==> config.mk <==
export PLATFORM = asap7
export DESIGN_NAME = seq110_scan_ctrl
export DESIGN_NICKNAME = d
export VERILOG_FILES = /design/src/rtl/seq110_pkg.sv /design/src/rtl/det110_core.sv /design/src/rtl/seq110_scan_ctrl.sv
export SDC_FILE = /design/constraint.sdc
export NUM_CORES = 1
export LEC_CHECK = 0
export ABC_AREA = 1
export BUFFER_PORTS_ARGS = -buffer_cell BUFx3_ASAP7_75t_R
export CAP_MARGIN = 5
export CORE_MARGIN = 2
export CORE_UTILIZATION = 31
export CORNER = TC
export CTS_BUF_LIST = BUFx8_ASAP7_75t_R
export CTS_CLUSTER_SIZE = 20
export DETAILED_ROUTE_END_ITERATION = 12
export PLACE_DENSITY = 0.56
export SYNTH_ARGS = -nofsm -noshare
export SYNTH_HDL_FRONTEND = slang
export SYNTH_SLANG_ARGS = --single-unit
==> constraint.sdc <==
# times in ps, capacitances in fF
create_clock -name clk -period 640 [get_ports clk]
set_input_delay 128 -clock clk [delete_from_list [all_inputs] [get_ports clk]]
set_output_delay 128 -clock clk [all_outputs]
set_load 2 [all_outputs]
==> src/rtl/seq110_pkg.sv <==
// ---------------------------------------------------------------------------
// seq110_pkg
// Shared types for the "110" scan controller and its embedded detector.
//   ctrl_state_t : controller phases (IDLE -> SHIFT -> REPORT)
//   det_state_t  : detector prefix states (S0 none, S1 "1", S2 "11")
//   DET_STATE_W  : width of the detector state encoding
// ---------------------------------------------------------------------------
package seq110_pkg;

  localparam int DET_STATE_W = 2;

  typedef enum logic [1:0] {
    IDLE   = 2'd0,
    SHIFT  = 2'd1,
    REPORT = 2'd2
  } ctrl_state_t;

  typedef enum logic [DET_STATE_W-1:0] {
    S0 = 2'd0,
    S1 = 2'd1,
    S2 = 2'd2
  } det_state_t;

endpackage

==> src/rtl/det110_core.sv <==
// ---------------------------------------------------------------------------
// det110_core
// Non-overlapping "110" Mealy detector with step enable and synchronous
// clear.
//   clk    : clock
//   reset  : asynchronous active-low reset, forces S0
//   en     : step the detector on this edge
//   clr    : return to S0 on this edge (wins over en)
//   din    : serial input bit
//   hit    : Mealy output, high when a 0 arrives in S2 while enabled
//   state  : current detector state, for debug
// ---------------------------------------------------------------------------
module det110_core
  import seq110_pkg::*;
(
  input  logic                   clk,
  input  logic                   reset,
  input  logic                   en,
  input  logic                   clr,
  input  logic                   din,
  output logic                   hit,
  output logic [DET_STATE_W-1:0] state
);

  det_state_t r_state;

  // Prefix tracker; after a hit it restarts from S0, so matches never overlap.
  always_ff @(posedge clk or negedge reset) begin
    if (!reset) begin
      r_state <= S0;
    end else if (clr) begin
      r_state <= S0;
    end else if (en) begin
      case (r_state)
        S0:      r_state <= din ? S1 : S0;
        S1:      r_state <= din ? S2 : S0;
        S2:      r_state <= din ? S2 : S0;
        default: r_state <= S0;
      endcase
    end
  end

  // Gated by en so the debug hit stays quiet outside the shift phase.
  assign hit   = en && (r_state == S2) && !din;
  assign state = r_state;

endmodule

==> src/rtl/seq110_scan_ctrl.sv <==
// ---------------------------------------------------------------------------
// seq110_scan_ctrl
// Accepts a word over valid/ready, shifts it MSB-first through det110_core,
// then offers the match count, last match position and any-flag over a
// valid/ready result port.
//   clk, reset            : clock, asynchronous active-low reset
//   in_valid/in_ready     : input word handshake
//   in_data               : word to scan, MSB first
//   in_clear              : sampled with the handshake, clears the detector
//   out_valid/out_ready   : result handshake
//   out_count             : saturating number of detections in the word
//   out_last_pos          : bit index of the final 0 of the last detection
//   out_any               : at least one detection
//   det_state, det_hit    : detector debug view
// ---------------------------------------------------------------------------
module seq110_scan_ctrl
  import seq110_pkg::*;
#(
  parameter int WORD_W = 8,
  parameter int CNT_W  = 4,
  parameter int POS_W  = $clog2(WORD_W)
) (
  input  logic              clk,
  input  logic              reset,
  input  logic              in_valid,
  output logic              in_ready,
  input  logic [WORD_W-1:0] in_data,
  input  logic              in_clear,
  output logic              out_valid,
  input  logic              out_ready,
  output logic [CNT_W-1:0]  out_count,
  output logic [POS_W-1:0]  out_last_pos,
  output logic              out_any,
  output logic [1:0]        det_state,
  output logic              det_hit
);

  ctrl_state_t       r_state;
  logic [WORD_W-1:0] r_shreg;
  logic [POS_W-1:0]  r_bitCnt;
  logic [CNT_W-1:0]  r_count;
  logic [POS_W-1:0]  r_lastPos;
  logic              r_any;
  logic              r_inReady;
  logic              r_outValid;

  logic              w_accept;
  logic              w_shiftEn;
  logic              w_detClr;
  logic              w_hit;
  logic [DET_STATE_W-1:0] w_detState;

  assign w_accept  = (r_state == IDLE) && r_inReady && in_valid;
  assign w_shiftEn = (r_state == SHIFT);
  assign w_detClr  = w_accept && in_clear;

  det110_core u_det (
    .clk   (clk),
    .reset (reset),
    .en    (w_shiftEn),
    .clr   (w_detClr),
    .din   (r_shreg[WORD_W-1]),
    .hit   (w_hit),
    .state (w_detState)
  );

  // Controller. in_ready is a register so it stays low through reset and
  // rises on the first edge after release; out_valid mirrors REPORT.
  always_ff @(posedge clk or negedge reset) begin
    if (!reset) begin
      r_state    <= IDLE;
      r_shreg    <= '0;
      r_bitCnt   <= '0;
      r_count    <= '0;
      r_lastPos  <= '0;
      r_any      <= 1'b0;
      r_inReady  <= 1'b0;
      r_outValid <= 1'b0;
    end else begin
      case (r_state)
        IDLE: begin
          if (w_accept) begin
            r_shreg   <= in_data;
            r_bitCnt  <= POS_W'(WORD_W - 1);
            r_count   <= '0;
            r_lastPos <= '0;
            r_any     <= 1'b0;
            r_inReady <= 1'b0;
            r_state   <= SHIFT;
          end else begin
            r_inReady <= 1'b1;
          end
        end
        SHIFT: begin
          r_shreg <= r_shreg << 1;
          if (w_hit) begin
            if (r_count != '1) begin
              r_count <= r_count + 1'b1;
            end
            r_lastPos <= r_bitCnt;
            r_any     <= 1'b1;
          end
          if (r_bitCnt == '0) begin
            r_outValid <= 1'b1;
            r_state    <= REPORT;
          end else begin
            r_bitCnt <= r_bitCnt - 1'b1;
          end
        end
        REPORT: begin
          if (out_ready) begin
            r_outValid <= 1'b0;
            r_inReady  <= 1'b1;
            r_state    <= IDLE;
          end
        end
        default: begin
          r_state <= IDLE;
        end
      endcase
    end
  end

  assign in_ready     = r_inReady;
  assign out_valid    = r_outValid;
  assign out_count    = r_count;
  assign out_last_pos = r_lastPos;
  assign out_any      = r_any;
  assign det_state    = w_detState;
  assign det_hit      = w_hit;

endmodule

==> asap7_excerpts/config.mk <==
# From asap7/config.mk (excerpt)
# A value set with ?= is a default, which the design's own settings replace.
export DONT_USE_CELLS          = *x1p*_ASAP7* *xp*_ASAP7*
export DONT_USE_CELLS          += SDF* ICG*
export IO_PLACER_H             ?= M4
export IO_PLACER_V             ?= M5
export PLACE_DENSITY ?= 0.60
export MIN_ROUTING_LAYER       ?= M2
export MIN_CLK_ROUTING_LAYER   ?= M4
export MAX_ROUTING_LAYER       ?= M7
==> asap7_excerpts/tech.lef <==
# From asap7/lef/asap7_tech_1x_201209.lef (excerpt)
LAYER M2
  TYPE ROUTING ;
  DIRECTION HORIZONTAL ;
  WIDTH 0.018 ;
  PITCH 0.045 0.036 ;
END M2
LAYER M3
  TYPE ROUTING ;
  DIRECTION VERTICAL ;
  PITCH 0.036 ;
  WIDTH 0.018 ;
END M3
LAYER M4
  TYPE ROUTING ;
  DIRECTION HORIZONTAL ;
  PITCH 0.048 ;
  WIDTH 0.024 ;
END M4
LAYER M5
  TYPE ROUTING ;
  DIRECTION VERTICAL ;
  PITCH 0.048 ;
  WIDTH 0.024 ;
END M5
LAYER M6
  TYPE ROUTING ;
  DIRECTION HORIZONTAL ;
  PITCH 0.064 ;
  WIDTH 0.032 ;
END M6
LAYER M7
  TYPE ROUTING ;
  DIRECTION VERTICAL ;
  PITCH 0.064 ;
  WIDTH 0.032 ;
  TYPE ROUTING ;
  DIRECTION VERTICAL ;
END M7
# From asap7/lef/asap7sc7p5t_28_R_1x_220121a.lef (excerpt)
SITE asap7sc7p5t
  CLASS CORE ;
  SIZE 0.054 BY 0.270 ;
END asap7sc7p5t
==> asap7_excerpts/setRC.tcl <==
# From asap7/setRC.tcl (excerpt)
# kohm/um and fF/um, for estimates until the routed wires are extracted.
set_layer_rc -layer M2 -resistance 4.62311E-02 -capacitance 1.84542E-01
set_layer_rc -layer M3 -resistance 3.63251E-02 -capacitance 1.53955E-01
set_layer_rc -layer M4 -resistance 2.03083E-02 -capacitance 1.89434E-01
set_layer_rc -layer M5 -resistance 1.93005E-02 -capacitance 1.71593E-01
set_layer_rc -layer M6 -resistance 1.18619E-02 -capacitance 1.76146E-01
set_layer_rc -layer M7 -resistance 1.25311E-02 -capacitance 1.47030E-01
set_wire_rc -signal -resistance 3.23151E-02 -capacitance 1.73323E-01
set_wire_rc -clock -resistance 5.13971E-02 -capacitance 1.44549E-01
==> asap7_excerpts/cells.lib <==
/* Parts of the Liberty data used for synthesis and timing (excerpt, values as in the source). It
   holds, for a selection of cell families, the type with the most instances after synthesis of run
   1. It also covers part of the worst setup path after layout of run 1. Delay tables are given for
   some arcs of that path, cut to the rows and columns near its slews and loads. The other tables
   are samples, cut to their first index points. Units and nominal conditions, the same in each
   file, are given once. Everything else is left out. */
/* asap7/lib/NLDM/asap7sc7p5t_INVBUF_RVT_TT_nldm_220122.lib.gz */
library (asap7sc7p5t_INVBUF_RVT_TT_nldm_211120) {
  delay_model : table_lookup;
  capacitive_load_unit (1,ff);
  leakage_power_unit : "1pW";
  time_unit : "1ps";
  voltage_unit : "1V";
  nom_temperature : 25;
  nom_voltage : 0.7;
  operating_conditions (PVT_0P7V_25C) {
    process : 1;
    temperature : 25;
    voltage : 0.7;
  }
  lu_table_template (delay_template_7x7_x1) {
    variable_1 : input_net_transition;
    variable_2 : total_output_net_capacitance;
  }
  cell (BUFx3_ASAP7_75t_R) {
    area : 0.08748;
    pin (Y) {
      direction : output;
      function : "A";
      timing () {
        related_pin : "A";
        timing_sense : positive_unate;
        timing_type : combinational;
        cell_fall (delay_template_7x7_x1) {
          index_1 ("10, 20");
          index_2 ("1.44, 2.88");
          values ( \
            "18.3329, 20.5664", \
            "22.0225, 24.2364" \
          );
        }
      }
    }
    pin (A) {
      direction : input;
      capacitance : 0.62959;
      rise_capacitance : 0.62959;
      fall_capacitance : 0.629566;
    }
  }
  cell (INVx3_ASAP7_75t_R) {
    area : 0.0729;
    pin (Y) {
      direction : output;
      function : "!A";
      timing () {
        related_pin : "A";
        timing_sense : negative_unate;
        timing_type : combinational;
        cell_fall (delay_template_7x7_x1) {
          index_1 ("20, 40, 80, 160");
          index_2 ("1.44, 2.88, 5.76");
          values ( \
            "8.38607, 10.9878, 14.9703", \
            "10.9016, 14.5221, 19.9901", \
            "14.0775, 19.1248, 26.7309", \
            "18.0532, 24.9279, 35.4328" \
          );
        }
      }
    }
    pin (A) {
      direction : input;
      capacitance : 1.76686;
      rise_capacitance : 1.76574;
      fall_capacitance : 1.76686;
    }
  }
}
/* asap7/lib/NLDM/asap7sc7p5t_OA_RVT_TT_nldm_211120.lib.gz */
library (asap7sc7p5t_OA_RVT_TT_nldm_211120) {
  power_lut_template (power_template_7x7_x1) {
    variable_1 : input_transition_time;
    variable_2 : total_output_net_capacitance;
  }
  cell (OAI21x1_ASAP7_75t_R) {
    area : 0.11664;
    leakage_power () {
      value : 140.085;
    }
    pin (Y) {
      direction : output;
      function : "(!A1 * !A2) + (!B)";
      internal_power () {
        related_pin : "B";
        when : "(!A1 * A2)";
        rise_power (power_template_7x7_x1) {
          index_1 ("5, 10, 20");
          index_2 ("0.72, 1.44, 2.88");
          values ( \
            "0.340016, 0.343668, 0.349536", \
            "0.330112, 0.336726, 0.33913", \
            "0.325808, 0.327741, 0.335366" \
          );
        }
      }
    }
    pin (A1) {
      direction : input;
      capacitance : 1.1124;
      rise_capacitance : 1.1124;
      fall_capacitance : 1.09705;
    }
    pin (A2) {
      direction : input;
      capacitance : 0.952497;
      rise_capacitance : 0.952497;
      fall_capacitance : 0.952422;
    }
    pin (B) {
      direction : input;
      capacitance : 1.25069;
      rise_capacitance : 1.24855;
      fall_capacitance : 1.25069;
    }
  }
}
/* asap7/lib/NLDM/asap7sc7p5t_SEQ_RVT_TT_nldm_220123.lib */
library (asap7sc7p5t_SEQ_RVT_TT_nldm_220123) {
  lu_table_template (delay_template_7x7) {
    variable_1 : input_net_transition;
    variable_2 : total_output_net_capacitance;
  }
  power_lut_template (passive_power_template_7x1) {
    variable_1 : input_transition_time;
  }
  cell (DFFASRHQNx1_ASAP7_75t_R) {
    area : 0.37908;
    leakage_power () {
      value : 288.555;
    }
    pin (QN) {
      direction : output;
      function : "IQN";
      timing () {
        related_pin : "CLK";
        timing_sense : non_unate;
        timing_type : rising_edge;
        cell_rise (delay_template_7x7) {
          index_1 ("10, 20");
          index_2 ("2.88, 5.76");
          values ( \
            "66.7304, 80.8384", \
            "70.0939, 84.197" \
          );
        }
      }
    }
    pin (CLK) {
      direction : input;
      capacitance : 0.462899;
      rise_capacitance : 0.462899;
      fall_capacitance : 0.461096;
      internal_power () {
        when : "(!D * !RESETN * !SETN * !QN)";
        rise_power (passive_power_template_7x1) {
          index_1 ("5, 10");
          values ( \
            "0.267014, 0.264108" \
          );
        }
      }
    }
    pin (D) {
      direction : input;
      capacitance : 0.561679;
      rise_capacitance : 0.561679;
      fall_capacitance : 0.558755;
    }
    pin (RESETN) {
      direction : input;
      capacitance : 0.73979;
      rise_capacitance : 0.73979;
      fall_capacitance : 0.737324;
    }
    pin (SETN) {
      direction : input;
      capacitance : 1.07945;
      rise_capacitance : 1.07724;
      fall_capacitance : 1.07945;
    }
    ff (IQN,IQNN) {
      clear : "!SETN";
      clocked_on : "CLK";
      next_state : "!D";
      preset : "!RESETN";
    }
  }
}
/* asap7/lib/NLDM/asap7sc7p5t_SIMPLE_RVT_TT_nldm_211120.lib.gz */
library (asap7sc7p5t_SIMPLE_RVT_TT_nldm_211120) {
  lu_table_template (delay_template_7x7_x1) {
    variable_1 : input_net_transition;
    variable_2 : total_output_net_capacitance;
  }
  cell (NAND2x2_ASAP7_75t_R) {
    area : 0.1458;
    pin (Y) {
      direction : output;
      function : "(!A) + (!B)";
      timing () {
        related_pin : "B";
        timing_sense : negative_unate;
        timing_type : combinational;
        cell_rise (delay_template_7x7_x1) {
          index_1 ("10, 20, 40");
          index_2 ("1.44, 2.88, 5.76, 11.52, 23.04");
          values ( \
            "10.295, 13.3457, 19.2224, 30.8196, 53.7091", \
            "13.4508, 16.9193, 22.8014, 34.3481, 57.3793", \
            "17.9853, 22.6464, 30.0821, 42.0118, 64.8345" \
          );
        }
      }
    }
    pin (A) {
      direction : input;
      capacitance : 1.92205;
      rise_capacitance : 1.92205;
      fall_capacitance : 1.84754;
    }
    pin (B) {
      direction : input;
      capacitance : 2.03952;
      rise_capacitance : 2.03814;
      fall_capacitance : 2.03952;
    }
  }
  cell (NOR2x1_ASAP7_75t_R) {
    area : 0.08748;
    leakage_power () {
      value : 82.0628;
    }
    pin (Y) {
      direction : output;
      function : "(!A * !B)";
    }
    pin (A) {
      direction : input;
      capacitance : 1.00136;
      rise_capacitance : 0.963743;
      fall_capacitance : 1.00136;
    }
    pin (B) {
      direction : input;
      capacitance : 1.01718;
      rise_capacitance : 1.01718;
      fall_capacitance : 1.01471;
    }
  }
  cell (NOR2x2_ASAP7_75t_R) {
    area : 0.1458;
    pin (Y) {
      direction : output;
      function : "(!A * !B)";
      timing () {
        related_pin : "A";
        timing_sense : negative_unate;
        timing_type : combinational;
        cell_fall (delay_template_7x7_x1) {
          index_1 ("20, 40, 80, 160");
          index_2 ("1.44, 2.88, 5.76");
          values ( \
            "13.5865, 16.426, 21.2654", \
            "18.053, 21.9103, 27.9938", \
            "24.284, 29.2631, 37.7358", \
            "32.8852, 39.7277, 51.1371" \
          );
        }
      }
    }
    pin (A) {
      direction : input;
      capacitance : 1.93079;
      rise_capacitance : 1.86264;
      fall_capacitance : 1.93079;
    }
    pin (B) {
      direction : input;
      capacitance : 2.05083;
      rise_capacitance : 2.05083;
      fall_capacitance : 2.04352;
    }
  }
}
# == After elaboration in Yosys (flattened, before gate mapping) ==
# Cells that the tools add are included.
# classes
n_addsub,2
bitwise,0
n_shift,0
mul,0
mux,30
div_mod_pow,0
reduce_logical,21
eq_ne,11
order_cmp,0
# ops
operator,n
8-bit one-hot mux with 2 select lines,1
2-bit 2-to-1 mux,6
3-bit 2-to-1 mux,4
4-bit 2-to-1 mux,3
"2-bit != test, second input constant",6
3-bit one-hot mux with 2 select lines,2
3-bit AND reduction,4
8-bit 2-to-1 mux,1
4-bit one-hot mux with 2 select lines,1
2-bit nonzero test,4
1-bit 2-to-1 mux,7
1-bit one-hot mux with 2 select lines,3
2-bit one-hot mux with 3 select lines,1
1-bit logical AND,5
"4-bit by 1-bit adder with 4-bit output, second input constant",1
"2-bit by 1-bit == test with 1-bit output, second input constant",2
"2-bit == test, second input constant",2
2-bit zero test,2
"4-bit != test, second input constant",1
2-bit one-hot mux with 2 select lines,1
2-bit AND reduction,2
4-bit AND reduction,1
3-bit zero test,1
"3-bit by 1-bit subtractor with 3-bit output, second input constant",1
other kinds (2),2
# word_totals
register_bits,25
memories,0
latchBits,0
elab_cells,73
out_inout_bits,13
mem_bits_ro,0
in_bits,13
ramBits,0

# == Depth between registers and ports, before layout ==
# Gate-level depths: netlist of run 1.
# logic_depth
word_depth,5
mapped_depth,7
depth_no_buf,7

# == By module ==
# A second synthesis of run 1 with hierarchy kept.
# unflattened
cells_unflattened,164
area_unflattened_um2,22.993
# by_module_without_submodules
mod,cells_each,seq_area_each_um2,n_inst,area_each_um2
seq110_scan_ctrl,148,8.719,1,20.908
det110_core,16,0.758,1,2.085

# == Worst setup path before layout of run 1 ==
# No wires, ideal clock.
# synth_timing
path_type,register to output
from,reg r_state[0]
to,out det_hit
t_required_ps,512.0
n_path_buf,0
arrival_time_ps,180.5
setup_slack_ps,331.5
path_stages_with_launch,6
path_cell_list,DFFASRHQNx1 -> INVx3 -> NAND2x2 -> NOR2x2 -> NAND2x2 -> INVx3
# synth_between
elab_chain_len,3
# synth_lines
element,line_no,rtl
start: declaration,seq110_scan_ctrl.sv:38,ctrl_state_t r_state;
start signal: assignment,seq110_scan_ctrl.sv:71,r_state <= IDLE;
start signal: assignment,seq110_scan_ctrl.sv:89,r_state <= SHIFT;
start signal: assignment,seq110_scan_ctrl.sv:105,r_state <= REPORT;
2-bit by 1-bit == test with 1-bit output,seq110_scan_ctrl.sv:54,assign w_shiftEn = (r_state == SHIFT);
1-bit logical AND (2 in a row),det110_core.sv:44,assign hit = en && (r_state == S2) && !din;
end: declaration,seq110_scan_ctrl.sv:35,output logic det_hit
# No other way between the ends.

# == Worst setup path in the final report of run 1 ==
# Same ends and word-level chain as after synthesis.

# == Cells and area after synthesis of run 1, for the excerpt's cell types ==
# synth_cell_usage
lib_cell,n,total_area_um2
DFFASRHQNx1,25,9.477
NOR2x1,22,1.925
OAI21x1,18,2.100
INVx3,5,0.364
NAND2x2,4,0.583
NOR2x2,2,0.292
BUFx3,2,0.175
types not in the excerpt (15),73,6.109
all cells,151,21.024

# == Slew, load and delay along the final worst setup path of run 1 ==
# Extracted parasitics: loads include the wires, and delays are computed at the effective capacitance, not at the whole load.
# layout_launch
path_type,register to output
launch_clock_arrival_ps,46.8
# layout_arcs
lib_cell,pins,edge_in_out,wire_delay_in_ps,input_transition_ps,load_cap_fF,arc_delay_ps,t_out_ps
DFFASRHQNx1,CLK->QN,rise->rise,0.0,19.2,5.73,83.4,130.2
INVx3,A->Y,rise->fall,0.8,64.6,3.39,18.4,149.4
NAND2x2,B->Y,fall->rise,0.3,21.7,11.49,34.2,183.9
NOR2x2,A->Y,rise->fall,1.5,63.8,2.09,23.7,209.1
NAND2x2,B->Y,fall->rise,0.2,23.6,4.22,20.7,229.9
INVx3,A->Y,rise->fall,0.4,34.5,2.48,12.5,242.8
BUFx3,A->Y,fall->fall,0.2,13.8,2.26,20.9,263.9
# layout_capture
arrival_time_ps,264.2
t_required_ps,512.0
setup_slack_ps,247.8

==> results of run 1 <==
-- area by class of cell --
type / count / area, um^2 / area share (%)
multi-input cells: 100 / 10.15 / 38.56
flip-flops and latches: 25 / 9.477 / 36.01
repair buffers: 25 / 2.187 / 8.310
well taps: 58 / 1.691 / 6.427
inverters: 22 / 1.108 / 4.211
tie cells: 25 / 1.094 / 4.155
clock buffers: 3 / 0.5249 / 1.994
clock inverters: 1 / 0.08748 / 0.3324
-- worst paths after layout --
| check | start | endpoint | slack [ps] | cells after the start |
|---|---|---|---|---|
| min in group asynchronous | reset | out_count[3]$_DFFE_PN0P_ | 84 | 1 |
| max reg2reg | r_state[1]$_DFFE_PN0P_ | r_bitCnt[1]$_DFFE_PN0P_ | 355 | 6 |
| min reg2reg | out_last_pos[1]$_DFFE_PN0P_ | out_last_pos[1]$_DFFE_PN0P_ | 57 | 1 |
| max in group asynchronous | reset | out_any$_DFFE_PN0P_ | 531 | 1 |
| max | r_state[0]$_DFFE_PN0P_ | det_hit | 248 | 6 |
| min | out_last_pos[1]$_DFFE_PN0P_ | out_last_pos[1]$_DFFE_PN0P_ | 57 | 1 |
-- registers in the layout, summed over array words and instances, names as in the netlist --
name	cells
in_ready	1
out_any	1
out_count	4
out_last_pos	3
out_valid	1
r_bitCnt	3
r_shreg	8
r_state	2
u_det.state	2
-- stage by stage --
step | hold slack (ps) | utilization [%] | cell area, um^2 | instances | setup slack [ps]
floorplan | 54.77 | - | 22.07 | 175 | 331.5
finish | 56.58 | 41.22 | 26.32 | 259 | 247.8
global placement | 56.75 | 40.26 | 25.70 | 255 | 305.9
global route | 58.22 | 41.22 | 26.32 | 259 | 237.4
detailed placement | 57.23 | 40.26 | 25.70 | 255 | 300.9
CTS | 56.71 | 41.22 | 26.32 | 259 | 246.6
-- metal layers --
metal / vias up / share of wire [%]
M7: - / 0
M2: 744 / 42
M1: 559 / -
M5: 0 / 4.6
M6: 0 / 0
M3: 63 / 46
M4: 19 / 7.1
-- cells in the mapped netlist --
cell         count  area [um^2]
AND2x2           2       0.1750
XNOR2x2          1       0.1604
OA22x2           1       0.1458
NOR2x1          22        1.925
NAND2x2          4       0.5832
NAND2x1         16        1.400
AO22x1           1       0.1312
TIEHIx1          1      0.04374
AND3x1           2       0.1750
OAI21x1         18        2.100
OA21x2           2       0.2041
AO21x1          12        1.050
INVx1           17       0.7436
OR4x1            2       0.2041
AOI21x1          8       0.9331
DFFASRHQNx1     25        9.477
NOR2x2           2       0.2916
BUFx2            1      0.07290
INVx3            5       0.3645
BUFx3            2       0.1750
AOI22x1          1       0.1458
OR3x1            6       0.5249
-- power by group --
group	switching, mW	internal, mW
clock network	0.0160	0.0168
registers	0.0197	0.0753
logic	0.0929	0.0594
total	0.129	0.151
-- worst reg2reg max path, delay by kind of cell (launching register included) --
family | cells | stage delay (ps)
AOI/OAI and AO/OA | 3 | 76
buffers and inverters | 1 | 22
DFF | 1 | 77
and+or+nand+nor | 2 | 91
-- kinds of logic (layout without fill, tap and decap cells) --
logic type | Yosys count | after routing | share of synthesized area (%)
AND/OR/NAND/NOR | 56 | 56 | 25.10
AO/OA/AOI/OAI | 43 | 43 | 22.40
flip-flops | 25 | 25 | 45.08
buffers and inverters | 25 | 51 | 6.449
other | 1 | 25 | 0.2080
XOR/XNOR | 1 | 1 | 0.7628
==> impl_metrics.yaml, run 1 <==
route:
  wl_um: 395
  drtIter0Drc: 70
  vias_per_cell: 5.347
  wl_m2_um: 166
  drc: 0
  postRouteAntennaNets: 0
  wl_m3_um: 182
  vias: 1385
  drtPass1Iterations: 3
  wl_m4_um: 28
  wl_per_cell_um: 1.525
yosys:
  yosysUniqueCellTypes: 22
  ys_seq_elements: 25
  syn_area_um2: 21.02
  avgSynthCellArea_um2: 0.1392
  synth-seq-area-share_pct: 45.08
  syn_inst: 151
  yosys_warnings: 1
power_and_ir_drop:
  p_leak_nw: 17.11
  power_uw: 280.2
  powerDensity_nw_per_um2: 10650
  ir_worst_vdd_v: 0.001917
worst_hold_path:
  min_path_type: "reg2reg"
clocking:
  postCtsSetupRepairBufs: 0
  clock_path_buffers: 2
  cts_resized: 0
  cts_tree: "built"
  clock-sinks: 25
  cts-root-buf: "BUFx8"
  cts_hold_buffers: 0
  clock_latency_ps: 47
  h-tree-depth: 1
  clkTransAtPathRegs_ps: 19
  cts_buffers: 3
global_routing:
  grt_max_degree: 27
  grt_usage_pct: 3.329
  grt.busiest_layer: "M2"
  grtUsagem3_pct: 6.102
  grt_pass1_vias: 1271
  grt_pass1_wl_um: 647
  grt_use_m2_pct: 7.787
  grt_use_m4_pct: 1.221
  grt.overflow.total: 0
worst_setup_path:
  crit_type: "reg2out"
  path_max_fanout: 10
  critPathCaptureType: "primary output"
  crit_slowest_cell: "DFFASRHQNx1"
  crit_path_max_incr_delay_ps: 83
  worstPathArrival_ps: 264
  cp_top_family: "flip-flops"
  cp.required_ps: 512
  startpoint_type: "flip-flop"
  cp_cell_sequence: "INVx3, NAND2x2, NOR2x2, NAND2x2, INVx3, BUFx3"
  path_buf_inv: 3
cells_and_area:
  num_antenna_cells: 0
  drive_gt1_share_pct: 22.89
  fillers: 340
  nets: 215
  area_growth_pct: 25.18
  final_cell_mix: "DFFASRHQNx1 (25), TIEHIx1 (25), BUFx3 (25), NOR2x1 (22), OAI21x1 (18)"
sta:
  skew_ps: 2.609
  final.min_clock_period_ps: 392.2
  worstMarginPinSlew_ps: 114.4
  rsz0062_at_grt: "no"
  fin_tns_setup_ps: 0
  drv_slew: 0
  hold_viol: 0
  setup_violations: 0
  max_clock_freq_mhz: 2550
  max_slew_margin_pct: 64.26
  fin_crit_sh_pct: 61.28
floorplan:
  core_um2: 63.85
  die_x_um: 12.24
  die-area_um2: 149.7
  start_util_pct: 32.93
  fp.dieH_um: 12.24
  num_io_pins: 26
  fp-row-count: 29
placed_design:
  numPortBuffers: 25
  place_congestion: 0.5318
  dp_hpwl_um: 316.8
flow_run:
  maxCapViolations: 0
run_status:
  outcome: "complete, no violations"
Note: power is estimated with default switching activity, not from simulation.
==> run 2: changes to the inputs <==
==> constraint.sdc (replaced) <==
# times in ps, capacitances in fF
create_clock -name clk -period 375 [get_ports clk]
set_input_delay 75 -clock clk [delete_from_list [all_inputs] [get_ports clk]]
set_output_delay 75 -clock clk [all_outputs]
set_load 2 [all_outputs]
==> impl_metrics.yaml, run 2 (synthesis gave the netlist of run 1 again) <==
flow_run:
  maxCapViolations: 0
floorplan:
  die_x_um: 12.24
  fp.dieH_um: 12.24
  start_util_pct: 32.93
  fp-row-count: 29
  core_um2: 63.85
  num_io_pins: 26
  die-area_um2: 149.7
sta:
  worstMarginPinSlew_ps: 114.8
  max_slew_margin_pct: 64.13
  setup_violations: 0
  final.min_clock_period_ps: 338.6
  drv_slew: 0
  max_clock_freq_mhz: 2953
  hold_viol: 0
  fin_tns_setup_ps: 0
  rsz0062_at_grt: "no"
  skew_ps: 3.298
  fin_crit_sh_pct: 90.29
  setup_slack_ps: 36.41
route:
  wl_m3_um: 181
  wl_m4_um: 25
  vias_per_cell: 5.394
  drtIter0Drc: 29
  wl_um: 393
  vias: 1397
  wl_m2_um: 167
  postRouteAntennaNets: 0
  drtPass1Iterations: 2
  wl_per_cell_um: 1.517
  drc: 0
  highest_layer: "M5"
global_routing:
  grt_max_degree: 27
  grt_pass1_wl_um: 645
  grt_pass1_vias: 1320
  grt.overflow.total: 0
  grt_usage_pct: 3.305
worst_hold_path:
  min_path_type: "in2async"
power_and_ir_drop:
  p_leak_nw: 17.04
  ir_worst_vdd_v: 0.003811
  powerDensity_nw_per_um2: 18030
clocking:
  h-tree-depth: 1
  clock_latency_ps: 47
  cts_buffers: 3
  clock_path_buffers: 2
  cts_tree: "built"
  postCtsSetupRepairBufs: 0
  clkTransAtPathRegs_ps: 20
  cts_resized: 0
  cts_hold_buffers: 0
  clock-sinks: 25
  cts-root-buf: "BUFx8"
placed_design:
  numPortBuffers: 25
  dp_hpwl_um: 309.8
  place_ws_ps: 89.29
  place_congestion: 0.5258
worst_setup_path:
  critPathCaptureType: "primary output"
  worstPathArrival_ps: 264
  crit_slowest_cell: "DFFASRHQNx1"
  cp.required_ps: 300
  crit_type: "reg2out"
  startpoint_type: "flip-flop"
  crit_path_max_incr_delay_ps: 83
  cp_cell_sequence: "INVx3, NAND2x2, NOR2x2, NAND2x2, INVx3, BUFx3"
  path_max_fanout: 10
cells_and_area:
  num_antenna_cells: 0
  area_growth_pct: 24.97
  top_register: "r_shreg"
  drive_gt1_share_pct: 22.39
  final_cell_mix: "DFFASRHQNx1 (25), TIEHIx1 (25), BUFx3 (25), NOR2x1 (22)"
  largest_reg_flops: 8
  nets: 215
run_status:
  outcome: "complete, no violations"
-- run 2: cell count changes in the layout (fill, tap and decap cells not counted) --
| cell | delta |
|---|---|
| INVx4 | -1 |
| INVx1 | +1 |
-- run 2: final cells by class --
type / count / area (um^2)
clock inverters: 1 / 0.04374
multi-input cells: 100 / 10.15
inverters: 22 / 1.108
flip-flops and latches: 25 / 9.477
repair buffers: 25 / 2.187
well taps: 58 / 1.691
clock buffers: 3 / 0.5249
tie cells: 25 / 1.094
fillers: 347 / 37.57
-- run 2: final timing paths --
path	start	slack, ps	to	depth (start not counted)
setup / recovery	r_state[0]$_DFFE_PN0P_	36	det_hit	6
hold / removal	reset	31	out_count[1]$_DFFE_PN0P_	1
setup reg to reg	r_state[1]$_DFFE_PN0P_	95	r_bitCnt[0]$_DFFE_PN0P_	6
hold reg to reg	out_last_pos[1]$_DFFE_PN0P_	56	out_last_pos[1]$_DFFE_PN0P_	1
max in group asynchronous	reset	320	r_shreg[0]$_DFFE_PN0P_	1
min in group clk	in_data[0]	50	r_shreg[0]$_DFFE_PN0P_	2
-- run 2: power breakdown --
| part | switching [mW] | leakage (nW) | internal (mW) | total (mW) |
|---|---|---|---|---|
| Clock | 0.0243 | 0.742 | 0.0279 | 0.0522 |
| Sequential | 0.0337 | 4.19 | 0.129 | 0.162 |
| Combinational | 0.158 | 12.1 | 0.101 | 0.259 |
-- run 2: routing by layer --
layer	vias up	global-route usage, %
M4	18	1.221
M1	559	-
M2	772	7.613
M5	0	1.090
M3	48	6.183
M6	0	0
M7	-	0
-- run 2: critical path: cells and delay by family, from the launching register on --
kind / cells / cell delay (ps)
buffers and inverters: 3 / 51
flip-flops: 1 / 83
AND/OR/NAND/NOR: 3 / 79
-- run 2: through the flow --
stage	hold WS, ps	cell area, um^2	instances	total power, mW	utilization [%]
final	31.29	26.27	259	0.4738	41.15
after global routing	33.70	26.27	259	0.4977	41.15
after CTS	34.86	26.27	259	0.4805	41.15
after detailed placement	56.68	25.70	255	0.4281	40.26
after global placement	56.88	25.70	255	0.4277	40.26
after floorplan	53.84	22.07	175	0.3813	-
==> run 3: changes to the inputs <==
--- a/config.mk
+++ b/config.mk
@@ -8,6 +8,7 @@
 export ABC_AREA = 1
 export BUFFER_PORTS_ARGS = -buffer_cell BUFx3_ASAP7_75t_R
 export CAP_MARGIN = 5
+export CORE_ASPECT_RATIO = 0.5
 export CORE_MARGIN = 2
 export CORE_UTILIZATION = 31
 export CORNER = TC
==> constraint.sdc (replaced) <==
# times in ps, capacitances in fF
create_clock -name clk -period 431 [get_ports clk]
set_input_delay 86.2 -clock clk [delete_from_list [all_inputs] [get_ports clk]]
set_output_delay 86.2 -clock clk [all_outputs]
set_load 2 [all_outputs]
==> impl_metrics.yaml, run 3 (synthesis gave the netlist of run 1 again) <==
global_routing:
  grt_pass1_wl_um: 650
  grt_usage_pct: 3.278
  grt.overflow.total: 0
  grt_pass1_vias: 1354
  grt_max_degree: 27
cells_and_area:
  design_area_um2: 25.79
  top_register: "r_shreg"
  num_antenna_cells: 0
  final_cell_mix: "DFFASRHQNx1 (25), TIEHIx1 (25), BUFx3 (25), NOR2x1 (22), OAI21x1 (18)"
  largest_reg_flops: 8
  area_growth_pct: 22.68
  nets: 215
  drive_gt1_share_pct: 22.89
  final_cells: 241
route:
  wl_um: 393
  vias: 1407
  drtIter0Drc: 29
  postRouteAntennaNets: 0
  drc: 0
  drtPass1Iterations: 2
  wl_per_cell_um: 1.631
  vias_per_cell: 5.838
clocking:
  cts_tree: "built"
  clock-sinks: 25
  postCtsSetupRepairBufs: 0
  cts_resized: 0
  cts_buffers: 3
  cts-root-buf: "BUFx8"
  cts_hold_buffers: 0
  clkTransAtPathRegs_ps: 19
  clock_latency_ps: 46
  clock_path_buffers: 2
  h-tree-depth: 1
sta:
  fin_crit_sh_pct: 80.70
  rsz0062_at_grt: "no"
  max_clock_freq_mhz: 2875
  setup_violations: 0
  skew_ps: 2.056
  max_slew_margin_pct: 64.37
  worstMarginPinSlew_ps: 114.0
  fin_tns_setup_ps: 0
  hold_viol: 0
  final.min_clock_period_ps: 347.8
  drv_slew: 0
worst_setup_path:
  cp.required_ps: 345
  r2r_start: "r_state[1]$_DFFE_PN0P_"
  critPathCaptureType: "primary output"
  startpoint_type: "flip-flop"
  crit_path_end: "det_hit"
  worstPathArrival_ps: 262
  reg2reg_depth: 6
  path_max_fanout: 10
  rrSetupSlack_ps: 147
  r2r-end: "r_bitCnt[1]$_DFFE_PN0P_"
  crit_type: "reg2out"
  cp-startpoint: "r_state[0]$_DFFE_PN0P_"
floorplan:
  die_x_um: 15.65
  fp.dieH_um: 9.823
  start_util_pct: 33.69
  core_um2: 62.40
  fp-row-count: 20
  die-area_um2: 153.7
  num_io_pins: 26
flow_run:
  maxCapViolations: 0
placed_design:
  place_congestion: 0.5088
  placed_area_um2: 25.18
  dp_hpwl_um: 310.9
  numPortBuffers: 25
  placed_cells: 237
power_and_ir_drop:
  p_leak_nw: 17.11
  ir_worst_vdd_v: 0.003733
  powerDensity_nw_per_um2: 16160
run_status:
  outcome: "complete, no violations"
worst_hold_path:
  min_path_type: "in2async"
run 3: cell count changes in the layout (fill, tap and decap cells not counted):
cell | before | now
INVx1 | 18 | 17
INVx4 | 0 | 1
run 3: worst min path at each step:
| stage | start | end | slack [ps] | depth (start not counted) |
|---|---|---|---|---|
| after floorplan | out_last_pos[0]$_DFFE_PN0P_ | out_last_pos[0]$_DFFE_PN0P_ | 55 | 1 |
| after detailed placement | out_last_pos[2]$_DFFE_PN0P_ | out_last_pos[2]$_DFFE_PN0P_ | 57 | 1 |
| after global placement | out_last_pos[1]$_DFFE_PN0P_ | out_last_pos[1]$_DFFE_PN0P_ | 56 | 1 |
| after CTS | reset | r_shreg[0]$_DFFE_PN0P_ | 45 | 1 |
| final | reset | r_shreg[0]$_DFFE_PN0P_ | 43 | 1 |
| after global routing | reset | r_shreg[0]$_DFFE_PN0P_ | 45 | 1 |
run 3: worst max-delay path: stages, from the launching register on:
cell	delay (ps)
DFFASRHQNx1	83
INVx3	18
NAND2x2	35
NOR2x2	24
NAND2x2	20
INVx3	12
BUFx3	21
run 3: power breakdown:
group / internal, mW / switching (mW)
combinational: 0.0882 / 0.139
clock: 0.0250 / 0.0237
sequential: 0.112 / 0.0293
total: 0.225 / 0.192
run 3: metal layers:
layer  global-route usage (%)  vias to the layer above  part of all wire (%)  routed length (um)
M6                          0                        0                     0                   0
M4                      1.475                       18                   7.6                  30
M2                      7.234                      771                    42                 165
M5                      1.175                        0                   4.1                  16
M1                          -                      559                     -                   -
M3                      6.151                       59                    46                 180
M7                          0                        -                     0                   0
run 3: layout make-up:
cell class | count | area (um^2)
Tap cell | 40 | 1.166
Tie cell | 25 | 1.094
Fill cell | 330 | 36.61
Clock buffer | 3 | 0.5249
Sequential cell | 25 | 9.477
Inverter | 22 | 1.108
Clock inverter | 1 | 0.08748
Timing Repair Buffer | 25 | 2.187
Multi-Input combinational cell | 100 | 10.15
run 3: stage by stage:
step	hold WS (ps)	power [mW]	worst slack (ps)	util, %
finish	43.37	0.4168	83.19	41.33
global route	44.60	0.4349	72.48	41.33
CTS	45.01	0.4203	81.61	41.33
detailed placement	57.18	0.3718	135.3	40.35
global placement	56.50	0.3702	138.5	40.35
floorplan	54.77	0.3318	164.3	-
